[src/rtl/fb_mem_arbiter_if.sv]
// rtl/fb_mem_arbiter_if.sv - VGA, CPU and RAM signal bundle for the framebuffer arbiter
interface fb_mem_arbiter_if #(
  parameter int ADDR_W = 32,
  parameter int DATA_W = 8,
  parameter int MISS_W = 16
);
  logic              vga_req;
  logic [ADDR_W-1:0] vga_addr;
  logic [DATA_W-1:0] vga_data;
  logic              vga_valid;
  logic              vga_miss;
  logic [MISS_W-1:0] miss_count;

  logic              cpu_req;
  logic              cpu_we;
  logic [ADDR_W-1:0] cpu_addr;
  logic [DATA_W-1:0] cpu_wdata;
  logic              cpu_gnt;
  logic [DATA_W-1:0] cpu_rdata;
  logic              cpu_rvalid;

  logic [ADDR_W-1:0] mem_addr;
  logic              mem_we;
  logic [DATA_W-1:0] mem_wdata;
  logic [DATA_W-1:0] mem_rdata;

  modport slave (
    input  vga_req, vga_addr, cpu_req, cpu_we, cpu_addr, cpu_wdata, mem_rdata,
    output vga_data, vga_valid, vga_miss, miss_count,
    output cpu_gnt, cpu_rdata, cpu_rvalid,
    output mem_addr, mem_we, mem_wdata
  );

  modport master (
    output vga_req, vga_addr, cpu_req, cpu_we, cpu_addr, cpu_wdata, mem_rdata,
    input  vga_data, vga_valid, vga_miss, miss_count,
    input  cpu_gnt, cpu_rdata, cpu_rvalid,
    input  mem_addr, mem_we, mem_wdata
  );
endinterface

[src/rtl/fb_mem_arbiter.sv]
// rtl/fb_mem_arbiter.sv - single-port framebuffer RAM arbiter, VGA priority with CPU starvation guard
module fb_mem_arbiter #(
  parameter int ADDR_W       = 32,
  parameter int DATA_W       = 8,
  parameter int STARVE_LIMIT = 4,
  parameter int MISS_W       = 16
) (
  input  logic              clk,
  input  logic              rst,
  fb_mem_arbiter_if.slave   bus
);

  typedef enum logic [1:0] {
    TAG_NONE,
    TAG_VGA,
    TAG_CPU_RD,
    TAG_CPU_WR
  } tag_t;

  localparam logic [7:0]        LIMIT     = 8'(STARVE_LIMIT);
  localparam logic [MISS_W-1:0] MISS_MAX  = '1;
  localparam logic [ADDR_W-1:0] ADDR_ZERO = '0;
  localparam logic [DATA_W-1:0] DATA_ZERO = '0;

  logic              force_cpu;
  logic              vga_win;
  logic              cpu_win;
  logic              vga_drop;
  logic [ADDR_W-1:0] issue_addr;
  logic [7:0]        starve;

  // A dropped VGA request rides alongside the CPU op that displaced it,
  // so it gets its own flag rather than sharing the winner's tag.
  tag_t tag1, tag2;
  logic drop1, drop2;

  always_comb begin
    force_cpu  = bus.cpu_req & (starve == LIMIT);
    vga_win    = bus.vga_req & ~force_cpu;
    cpu_win    = bus.cpu_req & (~bus.vga_req | force_cpu);
    vga_drop   = bus.vga_req & force_cpu;
    issue_addr = vga_win ? bus.vga_addr : bus.cpu_addr;
  end

  assign bus.cpu_gnt = cpu_win & ~rst;

  always_ff @(posedge clk or posedge rst) begin
    if (rst) begin
      bus.mem_addr  <= ADDR_ZERO;
      bus.mem_we    <= 1'b0;
      bus.mem_wdata <= DATA_ZERO;
      tag1          <= TAG_NONE;
      drop1         <= 1'b0;
    end else begin
      drop1 <= vga_drop;
      if (vga_win) begin
        bus.mem_addr <= issue_addr;
        bus.mem_we   <= 1'b0;
        tag1         <= TAG_VGA;
      end else if (cpu_win) begin
        bus.mem_addr <= issue_addr;
        bus.mem_we   <= bus.cpu_we;
        if (bus.cpu_we) begin
          bus.mem_wdata <= bus.cpu_wdata;
        end
        tag1 <= bus.cpu_we ? TAG_CPU_WR : TAG_CPU_RD;
      end else begin
        bus.mem_we <= 1'b0;
        tag1       <= TAG_NONE;
      end
    end
  end

  always_ff @(posedge clk or posedge rst) begin
    if (rst) begin
      starve <= 8'd0;
    end else if (bus.cpu_req && !cpu_win) begin
      if (starve != LIMIT) begin
        starve <= starve + 8'd1;
      end
    end else begin
      starve <= 8'd0;
    end
  end

  // Stage 2 lines up with RAM read data, one edge after the address was registered.
  always_ff @(posedge clk or posedge rst) begin
    if (rst) begin
      tag2           <= TAG_NONE;
      drop2          <= 1'b0;
      bus.vga_data   <= DATA_ZERO;
      bus.vga_valid  <= 1'b0;
      bus.vga_miss   <= 1'b0;
      bus.miss_count <= '0;
      bus.cpu_rdata  <= DATA_ZERO;
      bus.cpu_rvalid <= 1'b0;
    end else begin
      tag2           <= tag1;
      drop2          <= drop1;
      bus.vga_valid  <= (tag2 == TAG_VGA);
      bus.cpu_rvalid <= (tag2 == TAG_CPU_RD);
      bus.vga_miss   <= drop2;
      if (tag2 == TAG_VGA) begin
        bus.vga_data <= bus.mem_rdata;
      end
      if (tag2 == TAG_CPU_RD) begin
        bus.cpu_rdata <= bus.mem_rdata;
      end
      if (drop2 && (bus.miss_count != MISS_MAX)) begin
        bus.miss_count <= bus.miss_count + 1'b1;
      end
    end
  end

endmodule

[src/flat_wrapper.sv]
// flat-port wrapper written by rule: the top's interface ports become plain ports
module fb_mem_arbiter_flat 
#(
  parameter int ADDR_W       = 32,
  parameter int DATA_W       = 8,
  parameter int STARVE_LIMIT = 4,
  parameter int MISS_W       = 16
)
  (clk, rst, bus_vga_req, bus_vga_addr, bus_cpu_req, bus_cpu_we, bus_cpu_addr, bus_cpu_wdata, bus_mem_rdata, bus_vga_data, bus_vga_valid, bus_vga_miss, bus_miss_count, bus_cpu_gnt, bus_cpu_rdata, bus_cpu_rvalid, bus_mem_addr, bus_mem_we, bus_mem_wdata);
  fb_mem_arbiter_if #(.ADDR_W(ADDR_W), .DATA_W(DATA_W), .MISS_W(MISS_W)) bus_i ();
  input  logic clk;
  input  logic rst;
  input wire logic [$bits(bus_i.vga_req)-1:0] bus_vga_req;
  input wire logic [$bits(bus_i.vga_addr)-1:0] bus_vga_addr;
  input wire logic [$bits(bus_i.cpu_req)-1:0] bus_cpu_req;
  input wire logic [$bits(bus_i.cpu_we)-1:0] bus_cpu_we;
  input wire logic [$bits(bus_i.cpu_addr)-1:0] bus_cpu_addr;
  input wire logic [$bits(bus_i.cpu_wdata)-1:0] bus_cpu_wdata;
  input wire logic [$bits(bus_i.mem_rdata)-1:0] bus_mem_rdata;
  output wire logic [$bits(bus_i.vga_data)-1:0] bus_vga_data;
  output wire logic [$bits(bus_i.vga_valid)-1:0] bus_vga_valid;
  output wire logic [$bits(bus_i.vga_miss)-1:0] bus_vga_miss;
  output wire logic [$bits(bus_i.miss_count)-1:0] bus_miss_count;
  output wire logic [$bits(bus_i.cpu_gnt)-1:0] bus_cpu_gnt;
  output wire logic [$bits(bus_i.cpu_rdata)-1:0] bus_cpu_rdata;
  output wire logic [$bits(bus_i.cpu_rvalid)-1:0] bus_cpu_rvalid;
  output wire logic [$bits(bus_i.mem_addr)-1:0] bus_mem_addr;
  output wire logic [$bits(bus_i.mem_we)-1:0] bus_mem_we;
  output wire logic [$bits(bus_i.mem_wdata)-1:0] bus_mem_wdata;
  assign bus_i.vga_req = bus_vga_req;
  assign bus_i.vga_addr = bus_vga_addr;
  assign bus_i.cpu_req = bus_cpu_req;
  assign bus_i.cpu_we = bus_cpu_we;
  assign bus_i.cpu_addr = bus_cpu_addr;
  assign bus_i.cpu_wdata = bus_cpu_wdata;
  assign bus_i.mem_rdata = bus_mem_rdata;
  assign bus_vga_data = bus_i.vga_data;
  assign bus_vga_valid = bus_i.vga_valid;
  assign bus_vga_miss = bus_i.vga_miss;
  assign bus_miss_count = bus_i.miss_count;
  assign bus_cpu_gnt = bus_i.cpu_gnt;
  assign bus_cpu_rdata = bus_i.cpu_rdata;
  assign bus_cpu_rvalid = bus_i.cpu_rvalid;
  assign bus_mem_addr = bus_i.mem_addr;
  assign bus_mem_we = bus_i.mem_we;
  assign bus_mem_wdata = bus_i.mem_wdata;
  fb_mem_arbiter #(.ADDR_W(ADDR_W), .DATA_W(DATA_W), .STARVE_LIMIT(STARVE_LIMIT), .MISS_W(MISS_W)) u_core (.clk(clk), .rst(rst), .bus(bus_i));
endmodule
[config.mk]
export PLATFORM = ihp-sg13g2
export DESIGN_NAME = fb_mem_arbiter_flat
export DESIGN_NICKNAME = d
export VERILOG_FILES = /design/src/rtl/fb_mem_arbiter_if.sv /design/src/rtl/fb_mem_arbiter.sv /design/src/flat_wrapper.sv
export SDC_FILE = /design/constraint.sdc
export NUM_CORES = 1
export LEC_CHECK = 0
export ABC_AREA = 1
export BUFFER_PORTS_ARGS = -buffer_cell sg13g2_buf_2
export CAP_MARGIN = 20
export CELL_PAD_IN_SITES_DETAIL_PLACEMENT = 1
export CELL_PAD_IN_SITES_GLOBAL_PLACEMENT = 1
export CORE_ASPECT_RATIO = 0.9
export CORE_MARGIN = 22
export CORE_UTILIZATION = 25
export DETAILED_ROUTE_END_ITERATION = 10
export GPL_ROUTABILITY_DRIVEN = 0
export GPL_TIMING_DRIVEN = 0
export PLACE_DENSITY_LB_ADDON = 0.1
export SLEW_MARGIN = 20
export SYNTH_ARGS = -nofsm -noshare
export SYNTH_HDL_FRONTEND = slang
export SYNTH_SLANG_ARGS = --single-unit
[constraint.sdc]
create_clock -name clk -period 3.35 [get_ports clk]
set_clock_uncertainty 0.2 [all_clocks]
set_input_delay 0.335 -clock clk [delete_from_list [all_inputs] [get_ports clk]]
set_output_delay 0.335 -clock clk [all_outputs]
set_load 0.005 [all_outputs]
==> reports/metrics.cfg, run 1 <==
[floorplan]
io_pins = 162
core_sq_mm = 0.0283
initial_core_util = 0.254
fp.dieW_um = 223
nWellTaps = 0
die-area_sq_mm = 0.0457
fp.dieH_um = 205
rows = 42

[critical_path]
crit_path_end_kind = register
critical_path_class = reg -> reg
reg2regPathDepth = 13
required_ns = 3.33
worstPathMaxFanout = 8
worstPathArrival_ns = 2.38
critPathLaunchType = register

[pwr]
power.static_leakage_nw = 1160
sw_frac_of_total = 0.171
p_int_mw = 2.38
ir_worst_vdd_uv = 18900
p_clk_frac = 0.372
power.switching_mw = 0.493
combPwrFrac = 0.079
power_density_mw_per_mm2 = 294
p_seq_frac = 0.549
power_mw = 2.88

[clocking]
clock-root-buffer = buf_8
cts.sinks = 90
hold_buffers = 4
cts_tree = built
cts_buffers = 17
cts.clk_slew.worst_paths_ns = 0.03
cts_max_path_buffers = 2
h-tree-depth = 4
postCtsSetupBuffers = 0
clock_latency_ns = 0.30
ctsResizeCount = 0

[routing]
route.metal3.wl_um = 9310
wl_metal2_um = 12200
post_drt_via_cell_ratio = 5.55
drt_iter0_drc = 127
vias = 3599
ant_nets = 0
drc = 0
wl_um = 21600
dr.pass1.iters = 4
routedWlPerCell_um = 33.3
metal4_wirelength_um = 94

[synthesis]
synth.distinct_cells = 21
synth_top_area_frac = 0.612
netlist_instances = 424
synth.yosys.seq_area_share = 0.612
ys_ff_latch = 90
synth_commonest_cells = 115 x nand2_1, 90 x dfrbpq_1, 82 x nand3_1
synth_top_cell_by_area = dfrbpq_1
synth_most_common_cell = nand2_1
ys_top_cells_by_area = dfrbpq_1 61%, nand2_1 12%, nand3_1 10%, inv_1 2.4%, nor2_1 2.4%
syn-cell-area_sq_mm = 0.00721
ys.flop_type = dfrbpq_1
syn_nets = 509
syn_avg_cell_area_sq_um = 17.0
ys_warn_count = 1

[placed_design]
portBuffers = 161
place_area_sq_mm = 0.00892
dp_slack_ns = 0.923
hpwl_um = 17300

[global_route]
grt_util_all_layers = 0.0640
grt_pass1_vias = 4027
grt_overflow = 0
antenna_found_initial = 0
grt_max_degree = 17
grt_pass1_wl_um = 31600

[sta]
setup_viol = 0
rsz0062_at_grt = false
fin_crit_ns = 2.40
timing.final.ws_setup_ns = 0.950
setup_tns_ns = 0
max_freq_mhz = 417
slew-limit-headroom = 0.843
maxSlewViolCount = 0
finalHoldViolCount = 0
finalCritPeriodShare = 0.716
worstMarginPinSlew_ns = 0.394
drv_fanout = 1

[final_layout]
finalNetCount = 729
final_area_sq_mm = 0.00980
fin_util = 0.346
antenna_cells = 0
drive_gt1_frac = 0.289
nFillCells = 2049
multiInputGateArea_sq_mm = 0.00246
seq_area_sq_mm = 0.00441
syn2layout_area_growth_pct = 35.9

[outcome]
status = finished, violations left
violations = max-fanout violations

[min_path]
hold_path.class = reg -> reg
hold_depth = 0

[run]
drv_cap = 0

[final cells by class]
type | count | area share
buffer | 19 | 0.0172
clock buffer | 17 | 0.0765
clock inverter | 6 | 0.00333
inverter | 32 | 0.0178
multi-input combinational | 283 | 0.251
sequential | 90 | 0.450
timing repair buffer | 201 | 0.184
[final timing paths]
path	to	slack, ns	start
max	u_core.bus.miss_count[1]	0.95	u_core.bus.miss_count[0]
min	u_core.drop2	0.0008	u_core.drop1
max reg2reg	u_core.bus.miss_count[1]	0.95	u_core.bus.miss_count[0]
min reg2reg	u_core.drop2	0.0008	u_core.drop1
max in group asynchronous	u_core.bus.cpu_rvalid	2.19	rst
min in group asynchronous	u_core.starve[5]	0.27	rst
[per-layer routing]
| metal | up-vias | share of wire | track usage |
|---|---|---|---|
| Metal4 | 2 | 0.0044 | 0 |
| Metal5 | - | 0.00032 | 0 |
| Metal3 | 20 | 0.43 | 0.0994 |
| Metal1 | 1897 | - | - |
| Metal2 | 1680 | 0.56 | 0.163 |
[sequential cells by signal, summed over array words and instances, names as in the netlist]
register	flops
u_core.starve	8
u_core.bus.cpu_rvalid	1
u_core.drop1	1
u_core.tag2	2
u_core.bus.mem_we	1
u_core.bus.cpu_rdata	8
u_core.bus.miss_count	16
u_core.tag1	2
u_core.bus.vga_valid	1
u_core.bus.mem_wdata	8
u_core.drop2	1
u_core.bus.vga_data	8
u_core.bus.vga_miss	1
u_core.bus.mem_addr	32
[cell families (layout without fill, tap and decap cells)]
family,after synthesis,after routing,synth area share
xor gates and xnor gates,7,7,0.0141
and+or+nand+nor,246,246,0.279
muxes,8,8,0.0201
buffers and inverters,51,275,0.0476
DFF,90,90,0.612
AOI/OAI and AO/OA,22,22,0.0277
[power groups by stage]
stage                     sequential (mW)  clock (mW)  combinational [mW]
final                                1.58        1.07               0.227
after CTS                            1.58        1.09               0.235
after global routing                 1.59        1.14               0.256
after global placement               1.60           0               0.218
after floorplan                      1.59           0              0.0756
after detailed placement             1.59           0               0.232
[cells in the final DEF, fill, tap and decap left out, drive strengths merged]
cell type	instances
a21oi	11
and2	1
buf	231
dfrbpq	90
dlygate4sd3	6
inv	38
mux2	8
nand2	118
nand2b	1
nand3	82
nand4	1
nor2	24
nor2b	5
nor3	13
nor4	1
o21ai	11
xnor2	3
xor2	4
[critical path, cell delays in order, from the launching register on]
cell and delay, ns:
dfrbpq_1 0.23, nand2_2 0.10, nor3_2 0.15, nand4_1 0.28, nor3_2 0.19, nand3_1 0.25, nor3_2 0.18, nand3_1 0.11
buf_4 0.11, nand2_2 0.07, buf_8 0.10, buf_1 0.18, nand2_1 0.08, nand2_1 0.04
[per-stage QoR]
step	hold slack, ns	instances
3_5_place_dp	-0.0147	619
6_report	0.000778	648
4_1_cts	0.000324	646
3_3_place_gp	-0.0142	585
2_1_floorplan	-0.0164	424
5_1_grt	0.00208	648
Note: power is estimated with default switching activity, not from simulation.
==> run 2, diff against run 1 <==
- clock period: 3.35 -> 2.07 ns (I/O delays scaled with it)
==> reports/metrics.cfg, run 2 (same netlist as run 1, synthesis figures left out) <==
[outcome]
status = finished, violations left
violations = max-fanout violations

[routing]
post_drt_via_cell_ratio = 5.30
route.metal3.wl_um = 9520
drt_iter0_drc = 156
wl_metal2_um = 12600
drc = 0
routedWlPerCell_um = 30.2
dr.pass1.iters = 4
wl_um = 22200
ant_nets = 0
vias = 3903
metal4_wirelength_um = 69

[pwr]
power.switching_mw = 0.822
p_seq_frac = 0.533
p_int_mw = 3.97
power_density_mw_per_mm2 = 429
sw_frac_of_total = 0.172
p_clk_frac = 0.363
ir_worst_vdd_uv = 12600
combPwrFrac = 0.103
power.static_leakage_nw = 1100

[floorplan]
io_pins = 162
rows = 42
fp.dieH_um = 205
fp.dieW_um = 223
nWellTaps = 0
core_sq_mm = 0.0283
initial_core_util = 0.254
die-area_sq_mm = 0.0457

[sta]
drv_fanout = 1
max_freq_mhz = 515
maxSlewViolCount = 0
finalCritPeriodShare = 0.938
slew-limit-headroom = 0.863
rsz0062_at_grt = false
finalHoldViolCount = 0
worstMarginPinSlew_ns = 0.344
setup_viol = 0
setup_tns_ns = 0
fin_crit_ns = 1.94
hold_slack_ns = 0.000701

[final_layout]
largest_register_ffs = 32
multiInputGateArea_sq_mm = 0.00246
top_register = u_core.bus.mem_addr
seq_area_sq_mm = 0.00441
largest_registers = u_core.bus.mem_addr (32), u_core.bus.miss_count (16)
layout_common_cells = 164 x buf_2, 114 x nand2_1, 88 x dfrbpq_1, 85 x dlygate4sd3_1, 82 x nand3_1
final_common_cell = buf_2
nFillCells = 1991
drive_gt1_frac = 0.266
antenna_cells = 0
fin_util = 0.394
finalNetCount = 817
syn2layout_area_growth_pct = 55.0

[clocking]
cts_max_path_buffers = 2
cts_tree = built
clock-root-buffer = buf_8
cts.clk_slew.worst_paths_ns = 0.03
clock_latency_ns = 0.30
h-tree-depth = 4
cts.sinks = 90
cts_buffers = 17

[critical_path]
worstPathArrival_ns = 1.92
worstPathMaxFanout = 8
path_cells = dlygate4sd3_1, buf_2, nor2_1, inv_1, buf_1, buf_2, nand3_1, nand3_1, dlygate4sd3_1
r2r_slack_ns = 0.14
cp_slowest_cell = dlygate4sd3_1
crit_path_end_kind = register
critical_path_class = in -> reg
critPathLaunchType = input port
slowest_delay_ns = 0.39
required_ns = 2.05

[global_route]
grt_max_degree = 17
grt_pass1_wl_um = 33700
grt_pass1_vias = 4458
grt_util_all_layers = 0.0667
grt_overflow = 0
antenna_found_initial = 0

[placed_design]
hpwl_um = 16600
portBuffers = 161

[min_path]
hold_path.class = reg -> reg

[run]
drv_cap = 0

==> run 2: cell count changes in the layout (fill, tap and decap cells not counted), moves of 2 or more <==
cell | previous run | this run
dfrbpq_2 | 0 | 2
dfrbpq_1 | 90 | 88
inv_1 | 38 | 36
buf_1 | 50 | 55
inv_2 | 0 | 2
buf_2 | 161 | 164
dlygate4sd3_1 | 6 | 85
==> run 2: through the flow <==
| stage | setup slack [ns] | instances | area (sq um) | total power [mW] |
|---|---|---|---|---|
| after floorplan | 0.231 | 424 | 7210 | 2.69 |
| after global placement | -0.114 | 585 | 8670 | 2.92 |
| after detailed placement | -0.373 | 618 | 8910 | 2.94 |
| after CTS | 0.00668 | 731 | 11100 | 4.84 |
| after global routing | 0.00508 | 736 | 11200 | 4.96 |
| final | 0.128 | 736 | 11200 | 4.79 |
==> run 2: worst paths after layout <==
kind | cells past startpoint | to | startpoint
setup / recovery | 9 | u_core.bus.mem_addr[9] | bus_vga_req
hold / removal | 0 | u_core.drop2 | u_core.drop1
setup reg to reg | 9 | u_core.bus.mem_addr[21] | u_core.starve[5]
hold reg to reg | 0 | u_core.drop2 | u_core.drop1
max in group asynchronous | 5 | u_core.bus.mem_addr[23] | rst
min in group asynchronous | 3 | u_core.bus.miss_count[0] | rst
==> run 2: worst max-delay path, delay by kind of cell <==
family        cells  cell delay, ns
buf+inv           6            1.36
simple gates      3            0.35
==> run 2: cell type report <==
class / count / area share
plain buffers: 19 / 0.0151
clock buffers: 17 / 0.0671
clock inverters: 6 / 0.00292
inverters: 32 / 0.0159
multi-input cells: 283 / 0.220
flip-flops and latches: 90 / 0.395
repair buffers: 289 / 0.284
==> run 2: layer usage <==
| layer | share of wire | vias to the layer above | global-route usage |
|---|---|---|---|
| Metal1 | - | 2078 | - |
| Metal3 | 0.43 | 24 | 0.105 |
| Metal5 | 0.00032 | - | 0 |
| Metal2 | 0.57 | 1799 | 0.168 |
| Metal4 | 0.0031 | 2 | 0 |
==> run 2: what timing repair did <==
| action | in CTS | in global routing |
|---|---|---|
| pin swaps | 5 | 6 |
| hold endpoints to repair | 62 | 0 |
| endpoints found under the setup margin | 15 | 18 |
| setup buffers | 5 | 5 |
| resized for setup | 4 | 5 |
| hold buffers | 85 | 0 |
==> run 2: power groups by stage <==
| stage | Clock, mW | Combinational, mW | Sequential, mW |
|---|---|---|---|
| 2_1_floorplan | 0 | 0.122 | 2.57 |
| 3_3_place_gp | 0 | 0.349 | 2.57 |
| 3_5_place_dp | 0 | 0.369 | 2.57 |
| 4_1_cts | 1.78 | 0.503 | 2.55 |
| 5_1_grt | 1.84 | 0.549 | 2.57 |
| 6_report | 1.74 | 0.495 | 2.55 |
==> run 3, diff against run 2 <==
- CORE_ASPECT_RATIO: 0.9 -> 2
==> reports/metrics.cfg, run 3 (same netlist as run 1, synthesis figures left out) <==
[sta]
hold_slack_ns = -0.000860
max_freq_mhz = 513
setup_viol = 0
slew-limit-headroom = 0.846
finalCritPeriodShare = 0.941
maxSlewViolCount = 0
fin_crit_ns = 1.95
setup_tns_ns = 0
timing.final.ws_setup_ns = 0.122
worstMarginPinSlew_ns = 0.386
drv_fanout = 1
finalHoldViolCount = 1

[clocking]
h-tree-depth = 4
cts.clk_slew.worst_paths_ns = 0.03
cts_max_path_buffers = 2
cts_buffers = 17
cts.sinks = 90
cts_tree = built
clock_latency_ns = 0.30
clock-root-buffer = buf_8

[routing]
vias = 3990
drt_iter0_drc = 153
drc = 0
routedWlPerCell_um = 30.7
dr.pass1.iters = 4
ant_nets = 0
post_drt_via_cell_ratio = 5.26
wl_um = 23300

[critical_path]
critPathLaunchType = register
crit_buf_inv = 11
worstReg2RegStart = u_core.bus.miss_count[2]
worstPathMaxFanout = 4
cp_common_cell = buf_1
cp_slowest_cell = dfrbpq_2
path_cells = inv_1, nor3_2, nand4_1, buf_2, buf_1, buf_1, buf_1, buf_1, buf_1, buf_1, buf_1, buf_1, buf_1, o21ai_1, nor2b_1, nand3_1, nand2_1
crit_start = u_core.bus.miss_count[2]
crit_path_end_kind = register
critical_path_class = reg -> reg
critical_path.top_delay_family = buffers and inverters
worstPathArrival_ns = 1.93
slowest_delay_ns = 0.20
required_ns = 2.05

[final_layout]
syn2layout_area_growth_pct = 57.6
largest_register_ffs = 32
final_common_cell = buf_2
layout_common_cells = 166 x buf_2, 113 x nand2_1, 86 x dfrbpq_1, 84 x dlygate4sd3_1, 82 x nand3_1
drive_gt1_frac = 0.270
stdcell_count = 759
top_register = u_core.bus.mem_addr
finalNetCount = 840
antenna_cells = 0
largest_registers = u_core.bus.mem_addr (32), u_core.bus.miss_count (16)

[floorplan]
nWellTaps = 0
core_sq_mm = 0.0285
die-area_sq_mm = 0.0466
io_pins = 162
rows = 63
fp.dieH_um = 284
initial_core_util = 0.253
fp.dieW_um = 164

[outcome]
violations = negative hold slack, max-fanout violations
status = finished, violations left

[placed_design]
portBuffers = 161
dp_slack_ns = -0.445
hpwl_um = 17400
dp.cells = 618

[min_path]
hp-start = u_core.tag1[1]
hold_path.class = reg -> reg

[run]
drv_cap = 0

[pwr]
power.static_leakage_nw = 1090
power_mw = 4.78
power_density_mw_per_mm2 = 421
ir_worst_vdd_uv = 20000

[global_route]
grt_util_all_layers = 0.0689
grt_max_degree = 17
antenna_found_initial = 0
grt_pass1_vias = 4459
grt_pass1_wl_um = 34400
grt_overflow = 0

[run 3: cell types whose count changed in the layout (fill, tap and decap cells not counted)]
cell and change:
inv_1 -1, nor2_1 -2, dfrbpq_1 -2, buf_1 +22, nor3_2 +1, nor2_2 +2, nor3_1 -1, buf_2 +2
nand2_1 -1, dlygate4sd3_1 -1, nand2_2 +1, inv_2 +1, dfrbpq_2 +2
[run 3: metal layers]
layer / GRT usage / wire length (um) / up-vias
Metal1: - / - / 2124
Metal2: 0.176 / 12600 / 1809
Metal3: 0.106 / 10300 / 57
Metal4: 0.000386 / 407 / 0
Metal5: 0 / 0 / -
[run 3: final timing paths]
| check | endpoint | slack (ns) | cells after the start |
|---|---|---|---|
| max | u_core.bus.miss_count[8] | 0.12 | 17 |
| min | u_core.tag2[1] | -0.0009 | 0 |
| max reg2reg | u_core.bus.miss_count[8] | 0.12 | 17 |
| min reg2reg | u_core.tag2[1] | -0.0009 | 0 |
| max in group asynchronous | u_core.bus.vga_data[0] | 1.04 | 5 |
| min in group asynchronous | u_core.starve[5] | 0.12 | 3 |
[run 3: worst reg2reg max path: cells and delay by family, from the launching register on]
kind | cells | stage delay, ns
buffers and inverters | 11 | 0.83
AND/OR/NAND/NOR | 5 | 0.50
flip-flops | 1 | 0.20
AO/OA/AOI/OAI | 1 | 0.10
[run 3: repair_timing]
action | in CTS | in global routing
hold buffers | 84 | 0
setup buffers | 24 | 16
pin swaps | 5 | 8
endpoints found under the setup margin | 14 | 37
gates resized for setup | 3 | 14
hold endpoints to repair | 60 | 0
[run 3: area by class of cell]
cell class / instances / area [sq um]
plain buffers: 19 / 169
clock inverters: 6 / 32.7
fillers: 2017 / 17100
inverters: 32 / 180
flip-flops and latches: 90 / 4420
clock buffers: 17 / 749
multi-input cells: 283 / 2480
repair buffers: 312 / 3330
[run 3: power by group]
| part | total [mW] | switching, mW | internal [mW] |
|---|---|---|---|
| sequential | 2.55 | 0.0486 | 2.51 |
| clock | 1.74 | 0.571 | 1.16 |
| combinational | 0.487 | 0.201 | 0.286 |
| total | 4.78 | 0.820 | 3.96 |
[run 3: per-stage QoR]
| step | utilization | hold WS, ns | cell area [sq um] |
|---|---|---|---|
| detailed placement | 0.313 | -0.0147 | 8910 |
| CTS | 0.395 | 0.000109 | 11200 |
| floorplan | - | -0.0164 | 7210 |
| finish | 0.399 | -0.000860 | 11400 |
| global route | 0.399 | 0.00175 | 11400 |
| global placement | 0.305 | -0.0134 | 8670 |
